$ cat src/rtl/adc_serial_ctrl.sv
// Serial ADC controller: sends a 4-bit channel address, clocks back an NBITS result, waits on eoc.
// Define ADC_AVG_EN to publish the mean of every four frames instead of each frame.
module adc_serial_ctrl #(
    parameter int CLK_DIV = 51,
    parameter int NBITS   = 10
) (
    input  logic             clk,
    input  logic             rst,
    input  logic             start,
    input  logic [3:0]       chan,
    output logic             cs,
    output logic             ADC_clk,
    output logic             data_out_adc,
    input  logic             data_in_adc,
    input  logic             eoc,
    output logic             busy,
    output logic [NBITS-1:0] sample,
    output logic             sample_valid
);

    localparam int DIV_W = (CLK_DIV > 2) ? $clog2(CLK_DIV) : 1;
    localparam int BIT_W = (NBITS > 2) ? $clog2(NBITS) : 1;

    typedef enum logic [2:0] {
        IDLE,
        SETUP,
        SHIFT,
        WAIT_EOC_LO,
        WAIT_EOC_HI,
        DONE
    } state_e;

    state_e             state_q, state_d;
    logic [DIV_W-1:0]   div_q, div_d;
    logic [BIT_W-1:0]   bit_q, bit_d;
    logic               phase_q, phase_d;   // 0: ADC_clk low half, 1: high half
    logic [NBITS-1:0]   tx_q, tx_d;         // latched channel address, MSB first
    logic [NBITS-1:0]   rx_q, rx_d;
    logic               cs_q, cs_d;
    logic               sclk_q, sclk_d;
    logic               dout_q, dout_d;
    logic [NBITS-1:0]   sample_q, sample_d;
    logic               valid_q, valid_d;

`ifdef ADC_AVG_EN
    logic [NBITS+1:0]   acc_q, acc_d;
    logic [1:0]         avg_cnt_q, avg_cnt_d;
    logic [NBITS+1:0]   acc_sum;

    assign acc_sum = acc_q + {2'b00, rx_q};
`endif

    logic div_last;
    logic bit_last;

    assign div_last = (div_q == DIV_W'(CLK_DIV - 1));
    assign bit_last = (bit_q == BIT_W'(NBITS - 1));

    // NOTE: every variable gets its hold value first so no path through the case infers a latch.
    always_comb begin
        state_d  = state_q;
        div_d    = div_q;
        bit_d    = bit_q;
        phase_d  = phase_q;
        tx_d     = tx_q;
        rx_d     = rx_q;
        cs_d     = cs_q;
        sclk_d   = sclk_q;
        dout_d   = dout_q;
        sample_d = sample_q;
        valid_d  = 1'b0;
`ifdef ADC_AVG_EN
        acc_d     = acc_q;
        avg_cnt_d = avg_cnt_q;
`endif

        case (state_q)
            IDLE: begin
                if (start) begin
                    tx_d    = {chan, {(NBITS-4){1'b0}}};
                    rx_d    = '0;
                    cs_d    = 1'b0;
                    div_d   = '0;
                    bit_d   = '0;
                    phase_d = 1'b0;
                    state_d = SETUP;
                end
            end

            SETUP: begin
                if (div_last) begin
                    div_d   = '0;
                    dout_d  = tx_q[NBITS-1];
                    state_d = SHIFT;
                end else begin
                    div_d = div_q + DIV_W'(1);
                end
            end

            SHIFT: begin
                if (!div_last) begin
                    div_d = div_q + DIV_W'(1);
                end else begin
                    div_d = '0;
                    if (!phase_q) begin
                        // Capture on the same edge that raises ADC_clk.
                        phase_d = 1'b1;
                        sclk_d  = 1'b1;
                        rx_d    = {rx_q[NBITS-2:0], data_in_adc};
                    end else begin
                        phase_d = 1'b0;
                        sclk_d  = 1'b0;
                        if (bit_last) begin
                            cs_d    = 1'b1;
                            dout_d  = 1'b0;
                            state_d = WAIT_EOC_LO;
                        end else begin
                            bit_d  = bit_q + BIT_W'(1);
                            tx_d   = tx_q << 1;
                            dout_d = tx_q[NBITS-2];
                        end
                    end
                end
            end

            WAIT_EOC_LO: begin
                if (!eoc) begin
                    state_d = WAIT_EOC_HI;
                end
            end

            WAIT_EOC_HI: begin
                if (eoc) begin
                    state_d = DONE;
                end
            end

            DONE: begin
                state_d = IDLE;
`ifdef ADC_AVG_EN
                avg_cnt_d = avg_cnt_q + 2'd1;
                if (avg_cnt_q == 2'd3) begin
                    sample_d = acc_sum[NBITS+1:2];
                    valid_d  = 1'b1;
                    acc_d    = '0;
                end else begin
                    acc_d = acc_sum;
                end
`else
                sample_d = rx_q;
                valid_d  = 1'b1;
`endif
            end

            default: state_d = IDLE;
        endcase
    end

    // NOTE: state registers use non-blocking assignments so all flops update together at the edge.
    always_ff @(posedge clk or negedge rst) begin
        if (!rst) begin
            state_q  <= IDLE;
            div_q    <= '0;
            bit_q    <= '0;
            phase_q  <= 1'b0;
            tx_q     <= '0;
            rx_q     <= '0;
            cs_q     <= 1'b1;
            sclk_q   <= 1'b0;
            dout_q   <= 1'b0;
            sample_q <= '0;
            valid_q  <= 1'b0;
        end else begin
            state_q  <= state_d;
            div_q    <= div_d;
            bit_q    <= bit_d;
            phase_q  <= phase_d;
            tx_q     <= tx_d;
            rx_q     <= rx_d;
            cs_q     <= cs_d;
            sclk_q   <= sclk_d;
            dout_q   <= dout_d;
            sample_q <= sample_d;
            valid_q  <= valid_d;
        end
    end

`ifdef ADC_AVG_EN
    always_ff @(posedge clk or negedge rst) begin
        if (!rst) begin
            acc_q     <= '0;
            avg_cnt_q <= 2'd0;
        end else begin
            acc_q     <= acc_d;
            avg_cnt_q <= avg_cnt_d;
        end
    end
`endif

    assign cs           = cs_q;
    assign ADC_clk      = sclk_q;
    assign data_out_adc = dout_q;
    assign busy         = (state_q != IDLE);
    assign sample       = sample_q;
    assign sample_valid = valid_q;

endmodule

$ cat config.mk
export PLATFORM = ihp-sg13g2
export DESIGN_NAME = adc_serial_ctrl
export DESIGN_NICKNAME = d
export VERILOG_FILES = /design/src/rtl/adc_serial_ctrl.sv
export SDC_FILE = /design/constraint.sdc
export NUM_CORES = 1
export LEC_CHECK = 0
export ABC_CLOCK_PERIOD_IN_PS = 1200
export BUFFER_PORTS_ARGS = -buffer_cell sg13g2_buf_2
export CORE_MARGIN = 24
export CORE_UTILIZATION = 45
export DETAILED_ROUTE_END_ITERATION = 10
export GPL_TIMING_DRIVEN = 0
export PLACE_DENSITY = 0.68
export SLEW_MARGIN = 20
export SYNTH_ARGS = -nofsm -noshare
export SYNTH_HDL_FRONTEND = slang
export SYNTH_SLANG_ARGS = --single-unit
$ cat constraint.sdc
create_clock -name clk -period 1.2 [get_ports clk]
set_clock_uncertainty 0.1 [all_clocks]
set_input_delay 0.12 -clock clk [delete_from_list [all_inputs] [get_ports clk]]
set_output_delay 0.12 -clock clk [all_outputs]
set_load 0.005 [all_outputs]
$ cat ihp-sg13g2_excerpts/config.mk
# From ihp-sg13g2/config.mk (excerpt)
# A value set with ?= is a default, which the design's own settings replace.
export DONT_USE_CELLS += \
sg13g2_lgcp_1 \
sg13g2_sighold \
sg13g2_slgcp_1 \
sg13g2_dfrbp_2
export MIN_ROUTING_LAYER    ?= Metal2
export MAX_ROUTING_LAYER    ?= Metal5
$ cat ihp-sg13g2_excerpts/tech.lef
# From ihp-sg13g2/lef/sg13g2_tech.lef (excerpt)
LAYER Metal2
  TYPE ROUTING ;
  DIRECTION VERTICAL ;
  PITCH 0.48 ;
  WIDTH 0.20 ;
END Metal2
LAYER Metal3
  TYPE ROUTING ;
  DIRECTION HORIZONTAL ;
  PITCH 0.42 ;
  WIDTH 0.20 ;
END Metal3
LAYER Metal4
  TYPE ROUTING ;
  DIRECTION VERTICAL ;
  PITCH 0.48 ;
  WIDTH 0.20 ;
END Metal4
LAYER Metal5
  TYPE ROUTING ;
  DIRECTION HORIZONTAL ;
  PITCH 0.42 ;
  WIDTH 0.20 ;
END Metal5
# From ihp-sg13g2/lef/sg13g2_stdcell.lef (excerpt)
SITE CoreSite
  CLASS CORE ;
  SIZE 0.48 BY 3.78 ;
END CoreSite
$ cat ihp-sg13g2_excerpts/setRC.tcl
# From ihp-sg13g2/setRC.tcl (excerpt)
# kohm/um and pF/um, for estimates until the routed wires are extracted.
set_layer_rc -layer Metal2 -resistance 2.53519E-03 -capacitance 1.69121E-04
set_layer_rc -layer Metal3 -resistance 1.54329E-03 -capacitance 1.82832E-04
set_layer_rc -layer Metal4 -resistance 6.31424E-04 -capacitance 1.66454E-04
set_layer_rc -layer Metal5 -resistance 6.84051E-04 -capacitance 8.57431E-05
set_wire_rc -signal -resistance 2.07259E-03 -capacitance 1.73072E-04
set_wire_rc -clock -resistance 2.48603E-03 -capacitance 1.44812E-04
$ cat ihp-sg13g2_excerpts/cells.lib
/* Parts of the Liberty data used for synthesis and timing (excerpt, values as in the source). It
   holds, for a selection of cell families, the type with the most instances after synthesis of run
   1. It also covers part of the worst setup path after layout of run 1. Some of that path's arcs
   have their delay table, with only the index points near the path's slews and loads. Of an arc's
   conditions, only those that set its delay on the path are kept. Other cells, attributes and
   tables are omitted. */
/* ihp-sg13g2/lib/sg13g2_stdcell_typ_1p20V_25C.lib */
library (sg13g2_stdcell_typ_1p20V_25C) {
  delay_model : table_lookup;
  capacitive_load_unit (1,pf);
  leakage_power_unit : "1pW";
  time_unit : "1ns";
  voltage_unit : "1V";
  input_threshold_pct_fall : 50;
  input_threshold_pct_rise : 50;
  nom_temperature : 25;
  nom_voltage : 1.2;
  output_threshold_pct_fall : 50;
  output_threshold_pct_rise : 50;
  slew_lower_threshold_pct_fall : 20;
  slew_lower_threshold_pct_rise : 20;
  slew_upper_threshold_pct_fall : 80;
  slew_upper_threshold_pct_rise : 80;
  operating_conditions (sg13g2_stdcell_typ_1p20V_25C) {
    process : 1;
    temperature : 25;
    voltage : 1.2;
  }
  lu_table_template (TIMING_DELAY_7x7ds1) {
    variable_1 : input_net_transition;
    variable_2 : total_output_net_capacitance;
  }
  cell (sg13g2_a22oi_1) {
    area : 10.8486;
    pin (Y) {
      direction : "output";
      function : "!((A1*A2)+(B1*B2))";
      max_capacitance : 0.3;
      timing () {
        related_pin : "A1";
        timing_sense : negative_unate;
        timing_type : combinational;
        when : "(A2 * B1)";
        cell_rise (TIMING_DELAY_7x7ds1) {
          index_1 ("0.0186, 0.0966, 0.174");
          index_2 ("0.001, 0.0234, 0.039");
          values ( \
            "0.0540753, 0.18555, 0.275741", \
            "0.082028, 0.218856, 0.30942", \
            "0.0986505, 0.246579, 0.337953" \
          );
        }
      }
    }
    pin (A1) {
      direction : "input";
      capacitance : 0.00310361;
      rise_capacitance : 0.00308057;
      fall_capacitance : 0.00312665;
    }
    pin (A2) {
      direction : "input";
      capacitance : 0.00309569;
      rise_capacitance : 0.00314706;
      fall_capacitance : 0.00304433;
    }
    pin (B1) {
      direction : "input";
      capacitance : 0.00303787;
      rise_capacitance : 0.00317505;
      fall_capacitance : 0.0029007;
    }
    pin (B2) {
      direction : "input";
      capacitance : 0.00301539;
      rise_capacitance : 0.00307879;
      fall_capacitance : 0.002952;
    }
  }
  cell (sg13g2_and2_1) {
    area : 9.072;
    cell_leakage_power : 137.61;
    pin (X) {
      direction : "output";
      function : "(A*B)";
      max_capacitance : 0.3;
    }
    pin (A) {
      direction : "input";
      capacitance : 0.00254256;
      rise_capacitance : 0.00254437;
      fall_capacitance : 0.00254074;
    }
    pin (B) {
      direction : "input";
      capacitance : 0.00253612;
      rise_capacitance : 0.0025895;
      fall_capacitance : 0.00248274;
    }
  }
  cell (sg13g2_and4_2) {
    area : 16.3296;
    pin (X) {
      direction : "output";
      function : "(A*B*C*D)";
      max_capacitance : 0.6;
      timing () {
        related_pin : "D";
        timing_sense : positive_unate;
        timing_type : combinational;
        cell_rise (TIMING_DELAY_7x7ds1) {
          index_1 ("0.0186, 0.0966");
          index_2 ("0.001, 0.0468");
          values ( \
            "0.16799, 0.266941", \
            "0.1966, 0.295924" \
          );
        }
      }
    }
    pin (A) {
      direction : "input";
      capacitance : 0.00237367;
      rise_capacitance : 0.00236495;
      fall_capacitance : 0.0023824;
    }
    pin (B) {
      direction : "input";
      capacitance : 0.00249258;
      rise_capacitance : 0.00253172;
      fall_capacitance : 0.00245345;
    }
    pin (C) {
      direction : "input";
      capacitance : 0.00249039;
      rise_capacitance : 0.00253879;
      fall_capacitance : 0.00244199;
    }
    pin (D) {
      direction : "input";
      capacitance : 0.0024971;
      rise_capacitance : 0.00255491;
      fall_capacitance : 0.00243929;
    }
  }
  cell (sg13g2_dfrbpq_1) {
    area : 48.9888;
    cell_leakage_power : 510.516;
    pin (Q) {
      direction : "output";
      function : "IQ";
      max_capacitance : 0.3;
    }
    pin (CLK) {
      direction : "input";
      capacitance : 0.00276968;
      rise_capacitance : 0.00296935;
      fall_capacitance : 0.00253673;
    }
    pin (D) {
      direction : "input";
      capacitance : 0.00141962;
      rise_capacitance : 0.00140953;
      fall_capacitance : 0.00142972;
    }
    pin (RESET_B) {
      direction : "input";
      capacitance : 0.00508666;
      rise_capacitance : 0.00509659;
      fall_capacitance : 0.00507838;
    }
    ff (IQ,IQN) {
      clear : "RESET_B'";
      clocked_on : "CLK";
      next_state : "D";
    }
  }
  cell (sg13g2_inv_1) {
    area : 5.4432;
    cell_leakage_power : 63.0032;
    pin (Y) {
      direction : "output";
      function : "!(A)";
      max_capacitance : 0.3;
    }
    pin (A) {
      direction : "input";
      capacitance : 0.00286745;
      rise_capacitance : 0.0029192;
      fall_capacitance : 0.00281571;
    }
  }
  cell (sg13g2_mux2_1) {
    area : 18.144;
    cell_leakage_power : 246.339;
    pin (X) {
      direction : "output";
      function : "(!S*A0)+(S*A1)";
      max_capacitance : 0.3;
    }
    pin (A0) {
      direction : "input";
      capacitance : 0.00278055;
      rise_capacitance : 0.00282301;
      fall_capacitance : 0.00273808;
    }
    pin (A1) {
      direction : "input";
      capacitance : 0.00288461;
      rise_capacitance : 0.0029269;
      fall_capacitance : 0.00284232;
    }
    pin (S) {
      direction : "input";
      capacitance : 0.00505031;
      rise_capacitance : 0.00509659;
      fall_capacitance : 0.00500403;
    }
  }
  cell (sg13g2_nand4_1) {
    area : 10.8864;
    pin (Y) {
      direction : "output";
      function : "!(A*B*C*D)";
      max_capacitance : 0.3;
      timing () {
        related_pin : "B";
        timing_sense : negative_unate;
        timing_type : combinational;
        cell_fall (TIMING_DELAY_7x7ds1) {
          index_1 ("0.0186, 0.0966, 0.174");
          index_2 ("0.001, 0.0234, 0.039");
          values ( \
            "0.0712232, 0.249198, 0.371532", \
            "0.0971045, 0.281225, 0.404159", \
            "0.115536, 0.311595, 0.435433" \
          );
        }
      }
    }
    pin (A) {
      direction : "input";
      capacitance : 0.00287103;
      rise_capacitance : 0.00290247;
      fall_capacitance : 0.00283958;
    }
    pin (B) {
      direction : "input";
      capacitance : 0.00301034;
      rise_capacitance : 0.00310698;
      fall_capacitance : 0.00291369;
    }
    pin (C) {
      direction : "input";
      capacitance : 0.00302907;
      rise_capacitance : 0.00313842;
      fall_capacitance : 0.00291972;
    }
    pin (D) {
      direction : "input";
      capacitance : 0.00299934;
      rise_capacitance : 0.00312127;
      fall_capacitance : 0.00287742;
    }
  }
  cell (sg13g2_nor2_2) {
    area : 10.8864;
    pin (Y) {
      direction : "output";
      function : "!(A+B)";
      max_capacitance : 0.3;
      timing () {
        related_pin : "B";
        timing_sense : negative_unate;
        timing_type : combinational;
        cell_rise (TIMING_DELAY_7x7ds1) {
          index_1 ("0.0186, 0.0966, 0.174");
          index_2 ("0.001, 0.0234");
          values ( \
            "0.0310609, 0.0993172", \
            "0.0515849, 0.133242", \
            "0.062146, 0.161613" \
          );
        }
      }
    }
    pin (A) {
      direction : "input";
      capacitance : 0.00580332;
      rise_capacitance : 0.0057576;
      fall_capacitance : 0.00584904;
    }
    pin (B) {
      direction : "input";
      capacitance : 0.00560432;
      rise_capacitance : 0.00575112;
      fall_capacitance : 0.00545751;
    }
  }
  cell (sg13g2_o21ai_1) {
    area : 9.072;
    cell_leakage_power : 126.64;
    pin (Y) {
      direction : "output";
      function : "!((A1+A2)*B1)";
      max_capacitance : 0.3;
    }
    pin (A1) {
      direction : "input";
      capacitance : 0.00337155;
      rise_capacitance : 0.00346418;
      fall_capacitance : 0.00327892;
    }
    pin (A2) {
      direction : "input";
      capacitance : 0.0033406;
      rise_capacitance : 0.00352754;
      fall_capacitance : 0.00315366;
    }
    pin (B1) {
      direction : "input";
      capacitance : 0.00320963;
      rise_capacitance : 0.00329962;
      fall_capacitance : 0.00311964;
    }
  }
}
## After elaboration in Yosys (flattened, before gate mapping)

Index checks and enable logic that the tools add are counted.

| operators by class | value |
|---|---|
| multiplexer cells | 39 |
| add/sub/neg operators | 2 |
| reductions and logical operators | 14 |
| equality and inequality tests | 16 |

Operator list:

| cell | count |
|---|---|
| $mux 10 | 7 |
| $pmux 10 s2 | 2 |
| $mux 3 | 7 |
| $ne 2x2->1 const B | 9 |
| $mux 4 | 4 |
| $pmux 3 s5 | 1 |
| $mux 6 | 2 |
| $pmux 6 s2 | 1 |
| $mux 1 | 11 |
| $reduce_and 5->1 | 2 |
| $pmux 4 s2 | 1 |
| $reduce_and 4->1 | 2 |
| $reduce_and 7->1 | 1 |
| $add 6x1->6 const B | 1 |
| $eq 3x2->1 const B | 2 |
| $eq 3x3->1 const B | 2 |
| $eq 6x6->1 const B | 1 |
| $pmux 1 s2 | 3 |
| $reduce_bool 2->1 | 3 |
| $add 4x1->4 const B | 1 |
| $eq 4x4->1 const B | 1 |
| $reduce_and 2->1 | 2 |
| $eq 3x1->1 const B | 1 |
| $logic_not 3->1 | 1 |
| other kinds (3) | 3 |

| word-level totals | value |
|---|---|
| logic and storage cells | 82 |
| register bits after elaboration | 48 |
| output and inout bits | 15 |
| bits of input ports | 9 |

## Logic depth before layout (Yosys ltp)

Gate-level depths: netlist of run 1.

| depth | value |
|---|---|
| depth after elaboration | 5 |
| mapped depth | 7 |

## Least setup slack after synthesis of run 1

Ideal clock, no wire load.

| timing | value |
|---|---|
| path kind | register to register |
| start point | register div_q[1] |
| end point | register bit_q[0] |
| clock period less this slack | 1327 ps |
| stages on the path, launching flop included | 7 |
| data required time | 978 ps |
| setup time | 122 ps |
| setup slack | -127 ps |
| arrival | 1105 ps |
| cells stage by stage | dfrbpq_1 > nor2b_2 > and4_1 > buf_8 > nand4_1 > nand2_2 > mux2_1 |

| between the ends | value |
|---|---|
| word-level cells in the longest chain between the ends | 3 |

Ends and longest elaborated chain:

| item | line | RTL |
|---|---|---|
| start, declared | 34 | `logic [DIV_W-1:0] div_q, div_d;` |
| start signal, assigned | 175 | `div_q <= div_d;` |
| $eq 6x6->1 | 56 | `assign div_last = (div_q == DIV_W'(CLK_DIV - 1));` |
| $ne 2x2->1 (no source line) | n/a |  |
| $reduce_and 5->1 (no source line) | n/a |  |
| end signal, assigned | 176 | `bit_q <= bit_d;` |
| end, declared | 35 | `logic [BIT_W-1:0] bit_q, bit_d;` |

No other way between the ends.
A chain may end at the register's enable or synchronous reset.

## Worst setup path after layout of run 1

| timing | value |
|---|---|
| start point | register div_q[3] |
| end point | register bit_q[1] |

Same word-level chain as after synthesis.

## The excerpt's cells in the synthesized netlist of run 1

Instances and area:

| cell | count | area of all instances (um2) |
|---|---|---|
| dfrbpq_1 | 42 | 2057.5 |
| mux2_1 | 19 | 344.7 |
| o21ai_1 | 14 | 127.0 |
| and2_1 | 13 | 117.9 |
| inv_1 | 11 | 59.9 |
| nand4_1 | 5 | 54.4 |
| a22oi_1 | 5 | 54.2 |
| nor2_2 | 1 | 10.9 |
| types not in the excerpt (22) | 79 | 838.3 |
| total | 189 | 3664.9 |

## Cell delays on the worst setup path of the routed design of run 1

Loads are pin plus wire capacitance. Wire resistance can move a delay away from a plain table lookup.

| launch | value |
|---|---|
| path kind | register to register |
| clock arrival at the launching flip-flop | 0.2257 ns |

Arcs:

| cell | arc | edges | wire delay to the input (ns) | slew at the input (ns) | fanout | load (pF) | cell delay (ns) | output arrival (ns) |
|---|---|---|---|---|---|---|---|---|
| dfrbpq_2 | CLK to Q | rise to fall | 0.0000 | 0.0469 | 5 | 0.0243 | 0.2119 | 0.4377 |
| nor2_2 | B to Y | fall to rise | 0.0004 | 0.0497 | 2 | 0.0110 | 0.0721 | 0.5101 |
| and4_2 | D to X | rise to rise | 0.0001 | 0.0653 | 2 | 0.0242 | 0.2353 | 0.7455 |
| buf_16 | A to X | rise to rise | 0.0003 | 0.0822 | 4 | 0.0344 | 0.0932 | 0.8390 |
| nand4_1 | B to Y | rise to fall | 0.0009 | 0.0252 | 2 | 0.0094 | 0.1405 | 0.9804 |
| buf_2 | A to X | fall to fall | 0.0000 | 0.1499 | 3 | 0.0176 | 0.1368 | 1.1173 |
| or2_2 | B to X | fall to fall | 0.0003 | 0.0426 | 1 | 0.0045 | 0.1308 | 1.2485 |
| a22oi_1 | A1 to Y | fall to rise | 0.0000 | 0.0354 | 1 | 0.0023 | 0.0679 | 1.3164 |

| at the end point | value |
|---|---|
| arrival | 1.3164 ns |
| data required time | 1.2076 ns |
| setup slack | -0.1088 ns |

==> results.md, run 1 <==
- Avg Cell Area, Syn: ~19 sq um
- Wire length per cell: approximately 25 um
- Net Sw Frac: between 20% and 30%
- Hold path startpoint: data_in_adc
- PortBufs: 23
- Distinct cell type count after synthesis: 30
- Clk buf depth: 2
- Maxcap violations: 0
- Tapcells: 0
- Initial Util: a little under half
- Final nets: approximately 270
- Vias in the first global route: roughly 1,700
- CTS root buf: buf_4
- Drt pass-1 iters: 4
- Achievable frequency: 0.7641 GHz
- CTS H-tree depth: 3
- Post-Route Setup TNS: -1260 ps
- Main synth FF type: dfrbpq_1
- Syn. warnings: 1
- Ports: 24
- Final setup violation count: 19
- Cell area after technology mapping: around 3700 sq um
- Most numerous cell in the Yosys netlist: dfrbpq_1
- DIE AREA: between 15,000 and 20,000 sq um
- WL Metal3: 2879 um
- Syn nets: around 200
- DRC viols: 0
- Rows: 23
- Share of the synthesized area in the top cell type: a little under three fifths
- Final WS setup: -108.8 ps
- Metal2 usage: between 10% and 20%
- Placed instance area: between 3000 and 4000 sq um
- GR peak layer: Metal2
- Startpoint type of the worst setup path: flop
- Worst r2r src: div_q[3]$_DFFE_PN0P_
- Reg clk slew, reported paths: around 50 ps
- Die width: 138.2 um
- GR Metal4 Demand/Resource: less than 1%
- GR Util All Layers: a little under 5%
- Place WS: -415.7 ps
- Vias: between 1,500 and 2,000
- Crit path launch: div_q[3]$_DFFE_PN0P_
- DP HPWL: around 4400 um
- Unrepaired setup endpoints after global routing: true
- WL Metal2: between 3000 and 4000 um
- Pin count of the biggest net entering global routing: 9
- Sequential fraction of design power: approximately 63%
- Post-Synthesis Cells: ~190
- Register-to-register setup slack: -110 ps
- Sw Pwr: between 0.8 and 0.9 mW
- Slew headroom: between 90% and 100%
- Crit path required time: about 1200 ps
- Power Dens Cells: approximately 810 nW/um^2
- Failing checks: setup timing
- Post-synthesis sequential area ratio: 56.14%
- Vias per cell: slightly below 6
- Die Y: between 100 and 150 um
- Placed Cells: 228
- CP Class: reg2reg
- Final instance area: roughly 4700 sq um
- P_int: approximately 2.9 mW
- CP Capture Type: flop
- FF/Latch Area: roughly 2100 sq um
- CTS tree: done
- Hold Vio Cnt, Final: 0
- Wire length on Metal4: around 150 um
- Synth area leaders: dfrbpq_1 56%, mux2_1 9.4%, a21o_1 3.5%
- First-pass GRT wire length: roughly 10,000 um
- Initial drt markers: 89
- Worst Hold Class: in2reg
- LEAKAGE: 232.7 nW
- Fin crit share: 109.1%
- Layout area overhead: 27.13%
- Seq cells post-synth: 42
- Worst Tran Pin Value: about 250 ps
- Combinational fraction of design power: 20.8%
- Final std cells w/o fill: 268
- Post-synth top area cell: dfrbpq_1
- Max-fanout violation count: 0
- Clock Power Share: 16.7%
- # fillers: slightly above 400
- Metal3 Use GR: between 7 and 8%
- Clock Latency Late Sink: between 200 and 250 ps
- Clk sinks: 42
- Commonest cells in the netlist: 42 x dfrbpq_1, 19 x mux2_1, 14 x o21ai_1
- Multi-input gate area in the final layout: approximately 1500 sq um
- Routability cong.: slightly above 0.5
- Num CTS Buffers: 9
- Pwr Total: about 3.8 mW
- Post-route ant nets: 0
- Post-Route WL: 6586 um
- CP arrival: 1320 ps
- Crit path max fanout: 5
- Final Max Tran Viols: 0
- VDD IR max: roughly 4.6 mV
- Global route total overflow: 0
- Share of cells above drive strength 1: roughly a third
- Status: finished with violations
- ANT cells: 0
- Core Area: 7845 sq um
- Min Tclk post-route: between 1000 and 1500 ps
- Initial antenna violation count: 0
==> area by class of cell <==
type	count	area share (%)
plain buffers	7	2.103
clock buffers	10	2.959
clock inverters	6	0.7009
inverters	11	1.285
multi-input cells	127	32.13
flip-flops and latches	42	44.39
repair buffers	65	16.43
==> layer usage <==
metal	up-vias	part of all wire (%)
Metal3	24	44
Metal1	845	-
Metal5	-	0
Metal2	721	54
Metal4	0	2.2
==> final timing paths <==
path / to / depth (start not counted)
setup / recovery: bit_q[1]$_DFFE_PN0P_ / 7
hold / removal: rx_q[0]$_DFFE_PN0P_ / 3
setup reg to reg: bit_q[1]$_DFFE_PN0P_ / 7
hold reg to reg: cs$_DFFE_PN1P_ / 2
max in group asynchronous: rx_q[5]$_DFFE_PN0P_ / 4
min in group asynchronous: sample[6]$_DFFE_PN0P_ / 2
==> power groups by stage <==
stage / Sequential (mW) / Combinational, mW / Clock, mW
floorplan: 2.36 / 0.447 / 0
global placement: 2.39 / 0.564 / 0
detailed placement: 2.40 / 0.591 / 0
CTS: 2.38 / 0.712 / 0.646
finish: 2.37 / 0.786 / 0.630
global route: 2.39 / 0.873 / 0.711
==> cell usage in the layout (no fill, tap or decap), types with 2 or more instances in the layout <==
cell	count
mux2_1	19
nor2b_1	2
nor2b_2	3
mux2_2	3
a21o_1	10
nand2b_1	7
buf_16	2
nor2_1	6
dfrbpq_1	36
nand4_1	5
nor2_2	4
nor3_2	5
inv_1	17
a21oi_1	5
buf_1	22
a21oi_2	2
o21ai_1	14
buf_8	10
dfrbpq_2	6
buf_2	34
a22oi_1	5
nor3_1	4
buf_4	12
dlygate4sd3_1	2
and2_1	13
nand2_2	2
nand2_1	6
nand3_1	4
==> per-stage QoR <==
step | util, % | hold slack (ps)
2_1_floorplan | - | 117.0
3_3_place_gp | 49.40 | 186.6
3_5_place_dp | 50.88 | 195.1
4_1_cts | 56.87 | 0.2172
5_1_grt | 59.39 | 3.763
6_report | 59.39 | 25.73
==> flip-flops by register name, indices dropped and copies added (netlist names) <==
name,cells
ADC_clk,1
data_out_adc,1
state_q,3
sample,10
sample_valid,1
div_q,6
bit_q,4
rx_q,10
cs,1
phase_q,1
tx_q,4
==> logic make-up after synthesis <==
logic type | after synthesis | share of synthesized area [%]
AO/OA/AOI/OAI | 37 | 10.54
AND/OR/NAND/NOR | 66 | 16.54
buffers and inverters | 20 | 4.951
multiplexers | 22 | 11.04
XOR/XNOR | 2 | 0.7921
flip-flops | 42 | 56.14
==> worst max-delay path, stage by stage (launching register included) <==
cell and delay (ps):
dfrbpq_2 210, nor2_2 70, and4_2 240, buf_16 90, nand4_1 140, buf_2 140
or2_2 130, a22oi_1 70
==> repair_timing <==
item / 4_1_cts / 5_1_grt
gates resized for setup: 38 / 25
setup buffers: 17 / 9
hold buffers: 1 / 1
endpoints found under the setup margin: 39 / 35
pin swaps: 20 / 12
hold endpoints to repair: 1 / 1
Power figures use the tool's default switching activity.
==> run 2, diff against run 1 <==
Settings changed: CTS_CLUSTER_DIAMETER set to 150, MAX_ROUTING_LAYER set to Metal4.
==> run 2 against run 1 <==
Against the previous run: the run still ends with setup timing unresolved; core utilization is the same; sequential share of layout area unchanged; fmax shrank 0.14%; design area unchanged; critical path type unchanged; global-route usage up 1.9 points; via count up 0.82%; worst hold slack hardly changed.
==> results.md, run 2 (synthesis gave the netlist of run 1 again) <==
- Share of cells above drive strength 1: 32.09% (unchanged)
- Final WS setup: -110.6 ps (-1.807 ps)
- Placed Cells: 228 (unchanged)
- Wire length on Metal4: 177 um (+20%)
- Pin count of the biggest net entering global routing: 9 (unchanged)
- Achievable frequency: 0.7630 GHz (-0.14%)
- Global route total overflow: 0 (unchanged)
- Tapcells: 0 (unchanged)
- Hold Vio Cnt, Final: 0 (unchanged)
- Worst Tran Pin Value: 247.8 ps (+0.3638 ps)
- Unrepaired setup endpoints after global routing: true
- Critical Path Slowest Stage Cell: and4_2
- Max incr delay on CP: 240 ps (about the same)
- Reg clk slew, reported paths: 50 ps (about the same)
- Final setup violation count: 20 (+1)
- WL Metal3: 2885 um (+0.21%)
- Fin crit share: 109.2% (+0.15 points)
- DRC viols: 0 (unchanged)
- CP arrival: 1320 ps (about the same)
- CTS root buf: buf_4
- Maxcap violations: 0 (unchanged)
- CP Class: reg2reg
- Crit path required time: 1210 ps (about the same)
- Initial Util: 46.72% (unchanged)
- Worst Hold Class: in2reg
- VDD IR max: 4.570 mV (about the same)
- Wire length per cell: 24.50 um (-0.30%)
- Die width: 138.2 um (unchanged)
- Register-to-register setup slack: -110 ps (about the same)
- Post-route ant nets: 0 (unchanged)
- Post-Route WL: 6566 um (-0.30%)
- Slew headroom: 90.12% (about the same)
- Vias: 1,603 (+0.82%)
- Clk sinks: 42 (unchanged)
- Drt pass-1 iters: 4 (unchanged)
- CTS tree: done
- LEAKAGE: 232.7 nW (unchanged)
- DP HPWL: 4362 um (unchanged)
- Num CTS Buffers: 9 (unchanged)
- Initial drt markers: 92 (+3.4%)
- CP Capture Type: flop
- DIE AREA: 19,110 sq um (unchanged)
- Power Dens Cells: 811.7 nW/um^2 (about the same)
- Clock Latency Late Sink: 230 ps (about the same)
- Clk buf depth: 2 (unchanged)
- Vias per cell: 5.981 (+0.82%)
- Die Y: 138.2 um (unchanged)
- Min Tclk post-route: 1311 ps (+1.807 ps)
- Most frequent cells in the layout: 36 x dfrbpq_1, 34 x buf_2, 22 x buf_1, 19 x mux2_1, 17 x inv_1
- Final std cells w/o fill: 268 (unchanged)
- Max-fanout violation count: 0 (unchanged)
- Startpoint type of the worst setup path: flop
- Worst path cell trace: nor2_2, and4_2, buf_16, nand4_1, buf_2, or2_2, a22oi_1
- Final Max Tran Viols: 0 (unchanged)
- PortBufs: 23 (unchanged)
- First-pass GRT wire length: 10,270 um (-0.21%)
- Ports: 24 (unchanged)
- Place WS: -415.7 ps (unchanged)
- Final nets: 272 (unchanged)
- ANT cells: 0 (unchanged)
- Core Area: 7845 sq um (unchanged)
- Crit path max fanout: 5 (unchanged)
- Post-Route Setup TNS: -1237 ps (+22.81 ps)
- Failing checks: setup timing
- Vias in the first global route: 1,665 (+0.73%)
- Routability cong.: 0.6235 (+23%)
- GR Util All Layers: 6.674% (+1.9 points)
- Commonest non-fill, non-tap cell in the layout: dfrbpq_1
- Rows: 23 (unchanged)
- CTS H-tree depth: 3 (unchanged)
- WL Metal2: 3503 um (-1.6%)
- Layout area overhead: 27.13% (unchanged)
- Status: finished with violations
- Initial antenna violation count: 0 (unchanged)
- WHS: 25.46 ps (-0.2693 ps)
## run 2: cell counts in the layout (fill, tap and decap cells not counted)
No cell type changed its count.
## run 2: report_power, final
| group | switching, mW | internal (mW) |
|---|---|---|
| combinational | 0.387 | 0.398 |
| clock | 0.329 | 0.300 |
| sequential | 0.127 | 2.24 |
## run 2: area by class of cell
class,count,area (sq um)
buffer,7,97.98
inverter,11,59.88
multi-input combinational,127,1497
timing repair buffer,65,765.7
clock buffer,10,137.9
sequential,42,2068
clock inverter,6,32.66
fill,409,3186
## run 2: per-stage QoR
step	utilization [%]	cell area, sq um	power, mW
2_1_floorplan	-	3667	2.807
3_3_place_gp	49.40	3876	2.953
3_5_place_dp	50.88	3992	2.989
4_1_cts	56.87	4462	3.733
5_1_grt	59.39	4659	3.973
6_report	59.39	4659	3.782
## run 2: repair_timing
action | 4_1_cts | 5_1_grt
setup buffers | 17 | 9
hold endpoints to repair | 1 | 1
gates resized for setup | 38 | 25
hold buffers | 1 | 1
pin swaps | 20 | 12
setup endpoints to repair | 39 | 35
## run 2: metal layers
layer	GRT usage [%]	part of all wire, %	vias up
Metal4	0.1197	2.7	0
Metal5	-	0	-
Metal1	-	-	844
Metal3	7.667	44	31
Metal2	11.93	53	728
## run 2: worst paths after layout
kind                                           start                    end  cells after the start
worst max-delay path            div_q[3]$_DFFE_PN0P_   bit_q[1]$_DFFE_PN0P_                      7
worst min-delay path                     data_in_adc    rx_q[0]$_DFFE_PN0P_                      3
worst max register to register  div_q[3]$_DFFE_PN0P_   bit_q[1]$_DFFE_PN0P_                      7
worst min register to register        cs$_DFFE_PN1P_         cs$_DFFE_PN1P_                      2
max in group asynchronous                        rst    rx_q[5]$_DFFE_PN0P_                      4
min in group asynchronous                        rst  sample[6]$_DFFE_PN0P_                      2
## run 2: worst max-delay path, delay by kind of cell (launching register included)
| kind | cells | cell delay, ps |
|---|---|---|
| AND/OR/NAND/NOR | 4 | 580 |
| AO/OA/AOI/OAI | 1 | 70 |
| buffers and inverters | 2 | 230 |
| flip-flops | 1 | 210 |
==> run 3, diff against run 2 <==
Settings changed: BUFFER_PORTS_ARGS -buffer_cell sg13g2_buf_2 to -buffer_cell sg13g2_buf_4, SKIP_CTS_REPAIR_TIMING set to 1.
==> run 3 against run 2 <==
Against the previous run: the run still ends with setup timing unresolved; register-to-register slack lost 60 ps; global-route usage shrank 0.34 points; core utilization grew 1.8 points; critical path depth grew 2; routed wire length shrank 0.78%; via count shrank 1.3%; first-iteration DRC count shrank 12%; sequential power is essentially flat; design area grew 3.0%; worst hold slack lost 3.5 ps; worst setup slack lost 65 ps; clock power shrank 0.8%; critical endpoint is now bit_q[3]$_DFFE_PN0P_; highest routed layer unchanged.
==> results.md, run 3 (synthesis gave the netlist of run 1 again) <==
- Slew headroom: 90.33% (+0.22 points)
- Ports: 24 (unchanged)
- Routability cong.: 0.6178 (-0.91%)
- VDD IR max: 14.93 mV (+230%)
- Maxcap violations: 0 (unchanged)
- Failing checks: setup timing
- CP Capture Point: bit_q[3]$_DFFE_PN0P_
- First-pass GRT wire length: 9626 um (-6.3%)
- Register-to-register setup slack: -180 ps (-60 ps)
- Multi-input gate area in the final layout: 1479 sq um (-1.2%)
- Clock Latency Late Sink: 230 ps (about the same)
- CTS H-tree depth: 3 (unchanged)
- GR Util All Layers: 6.334% (-0.34 points)
- Vias in the first global route: 1,557 (-6.5%)
- Achievable frequency: 0.7270 GHz (-4.7%)
- Max-fanout violation count: 0 (unchanged)
- PortBufs: 23 (unchanged)
- Drt pass-1 iters: 4 (unchanged)
- Clk sinks: 42 (unchanged)
- R2R depth: 9 (+2)
- Hold path startpoint: data_in_adc
- Unrepaired setup endpoints after global routing: true
- Final setup violation count: 19 (-5.0%)
- Reg clk slew, reported paths: 50 ps (about the same)
- DP HPWL: 4448 um (+2.0%)
- Post-Route WL: 6515 um (-0.78%)
- Most frequent cells in the layout: 40 x buf_1, 36 x dfrbpq_1, 33 x buf_4, 19 x mux2_1, 16 x inv_1
- DRC viols: 0 (unchanged)
- Tapcells: 0 (unchanged)
- CTS tree: done
- Vias per cell: 5.691 (-4.9%)
- CTS root buf: buf_4
- Status: finished with violations
- ANT cells: 0 (unchanged)
- LEAKAGE: 227.3 nW (-2.3%)
- Startpoint type of the worst setup path: flop
- Global route total overflow: 0 (unchanged)
- Core Area: 7845 sq um (unchanged)
- Rows: 23 (unchanged)
- Pwr Total: 3.853 mW (+1.9%)
- Die Y: 138.2 um (unchanged)
- Hold Vio Cnt, Final: 0 (unchanged)
- Pin count of the biggest net entering global routing: 9 (unchanged)
- CP Class: reg2reg
- Share of cells above drive strength 1: 26.98% (-5.1 points)
- Worst Hold Class: in2reg
- CP Capture Type: flop
- CP arrival: 1380 ps (+60 ps)
- Initial Util: 46.72% (unchanged)
- FF/Latch Area: 2068 sq um (unchanged)
- Worst r2r src: div_q[1]$_DFFE_PN0P_
- Wire length per cell: 23.44 um (-4.3%)
- Post-route ant nets: 0 (unchanged)
- Final WS setup: -175.6 ps (-64.98 ps)
- Num CTS Buffers: 9 (unchanged)
- Power Dens Cells: 802.5 nW/um^2 (-1.1%)
- Initial antenna violation count: 0 (unchanged)
- Vias: 1,582 (-1.3%)
- Final Max Tran Viols: 0 (unchanged)
- Commonest non-fill, non-tap cell in the layout: buf_1
- Crit path max fanout: 7 (+2)
- Clk buf depth: 2 (unchanged)
- # fillers: 404 (-1.2%)
- Fin crit share: 114.6% (+5.4 points)
- R2r endpoint: bit_q[3]$_DFFE_PN0P_
- Final nets: 283 (+4.0%)
- Layout area overhead: 30.99%
- Crit path launch: div_q[1]$_DFFE_PN0P_
- WHS: 21.92 ps (-3.534 ps)
- Crit path required time: 1210 ps (about the same)
- DIE AREA: 19,110 sq um (unchanged)
- Die width: 138.2 um (unchanged)
- Min Tclk post-route: 1376 ps (+64.98 ps)
- Worst Tran Pin Value: 242.4 ps (-5.421 ps)
- Initial drt markers: 81 (-12%)
## run 3: cell count changes in the layout (fill, tap and decap cells not counted), moves of 2 or more
cell     previous run  this run
nor2_1              6         9
nor2_2              4         1
buf_1              22        40
a21oi_2             2         0
a21oi_1             5         7
buf_4              12        33
buf_2              34         6
## run 3: worst min-delay path by stage
stage	to	slack [ps]	cells after the start
3_3_place_gp	ADC_clk$_DFFE_PN0P_	190	2
2_1_floorplan	ADC_clk$_DFFE_PN0P_	120	0
3_5_place_dp	state_q[0]$_DFFE_PN0P_	200	3
5_1_grt	rx_q[0]$_DFFE_PN0P_	8	3
4_1_cts	state_q[0]$_DFFE_PN0P_	-50	3
6_report	rx_q[0]$_DFFE_PN0P_	20	3
## run 3: per-layer routing
metal   wire, um  GRT usage, %  up-vias
Metal5         0             -        -
Metal1         -             -      861
Metal2      3560         11.35      703
Metal4        60             0        0
Metal3      2895         7.338       18
## run 3: worst max-delay path, cell delays in order (launching register included)
cell      delay (ps)
dfrbpq_2         200
nor2b_2          120
and4_1           190
buf_8             90
buf_16            70
nand4_1          140
buf_1            110
buf_2             90
nand2b_1          90
o21ai_1           50
## run 3: cell type report
cell class / instances / area share, %
multi-input combinational: 127 / 30.80
timing repair buffer: 77 / 19.39
clock buffer: 9 / 2.721
buffer: 6 / 2.041
sequential: 42 / 43.08
inverter: 11 / 1.285
clock inverter: 6 / 0.6803
## run 3: through the flow
stage / worst slack (ps) / TNS [ps] / cells / utilization (%) / instance area (sq um)
floorplan: -68.20 / -365.8 / 189 / - / 3667
global placement: -241.6 / -3765 / 212 / 50.99 / 4001
detailed placement: -417.4 / -10970 / 228 / 52.47 / 4117
CTS: -436.4 / -11820 / 243 / 54.56 / 4280
global route: -229.2 / -4261 / 278 / 61.19 / 4801
finish: -175.6 / -2500 / 278 / 61.19 / 4801
## run 3: where the power goes
part / internal, mW / total (mW) / switching, mW
sequential: 2.24 / 2.39 / 0.151
clock: 0.291 / 0.624 / 0.333
combinational: 0.469 / 0.837 / 0.368
total: 3.00 / 3.85 / 0.852
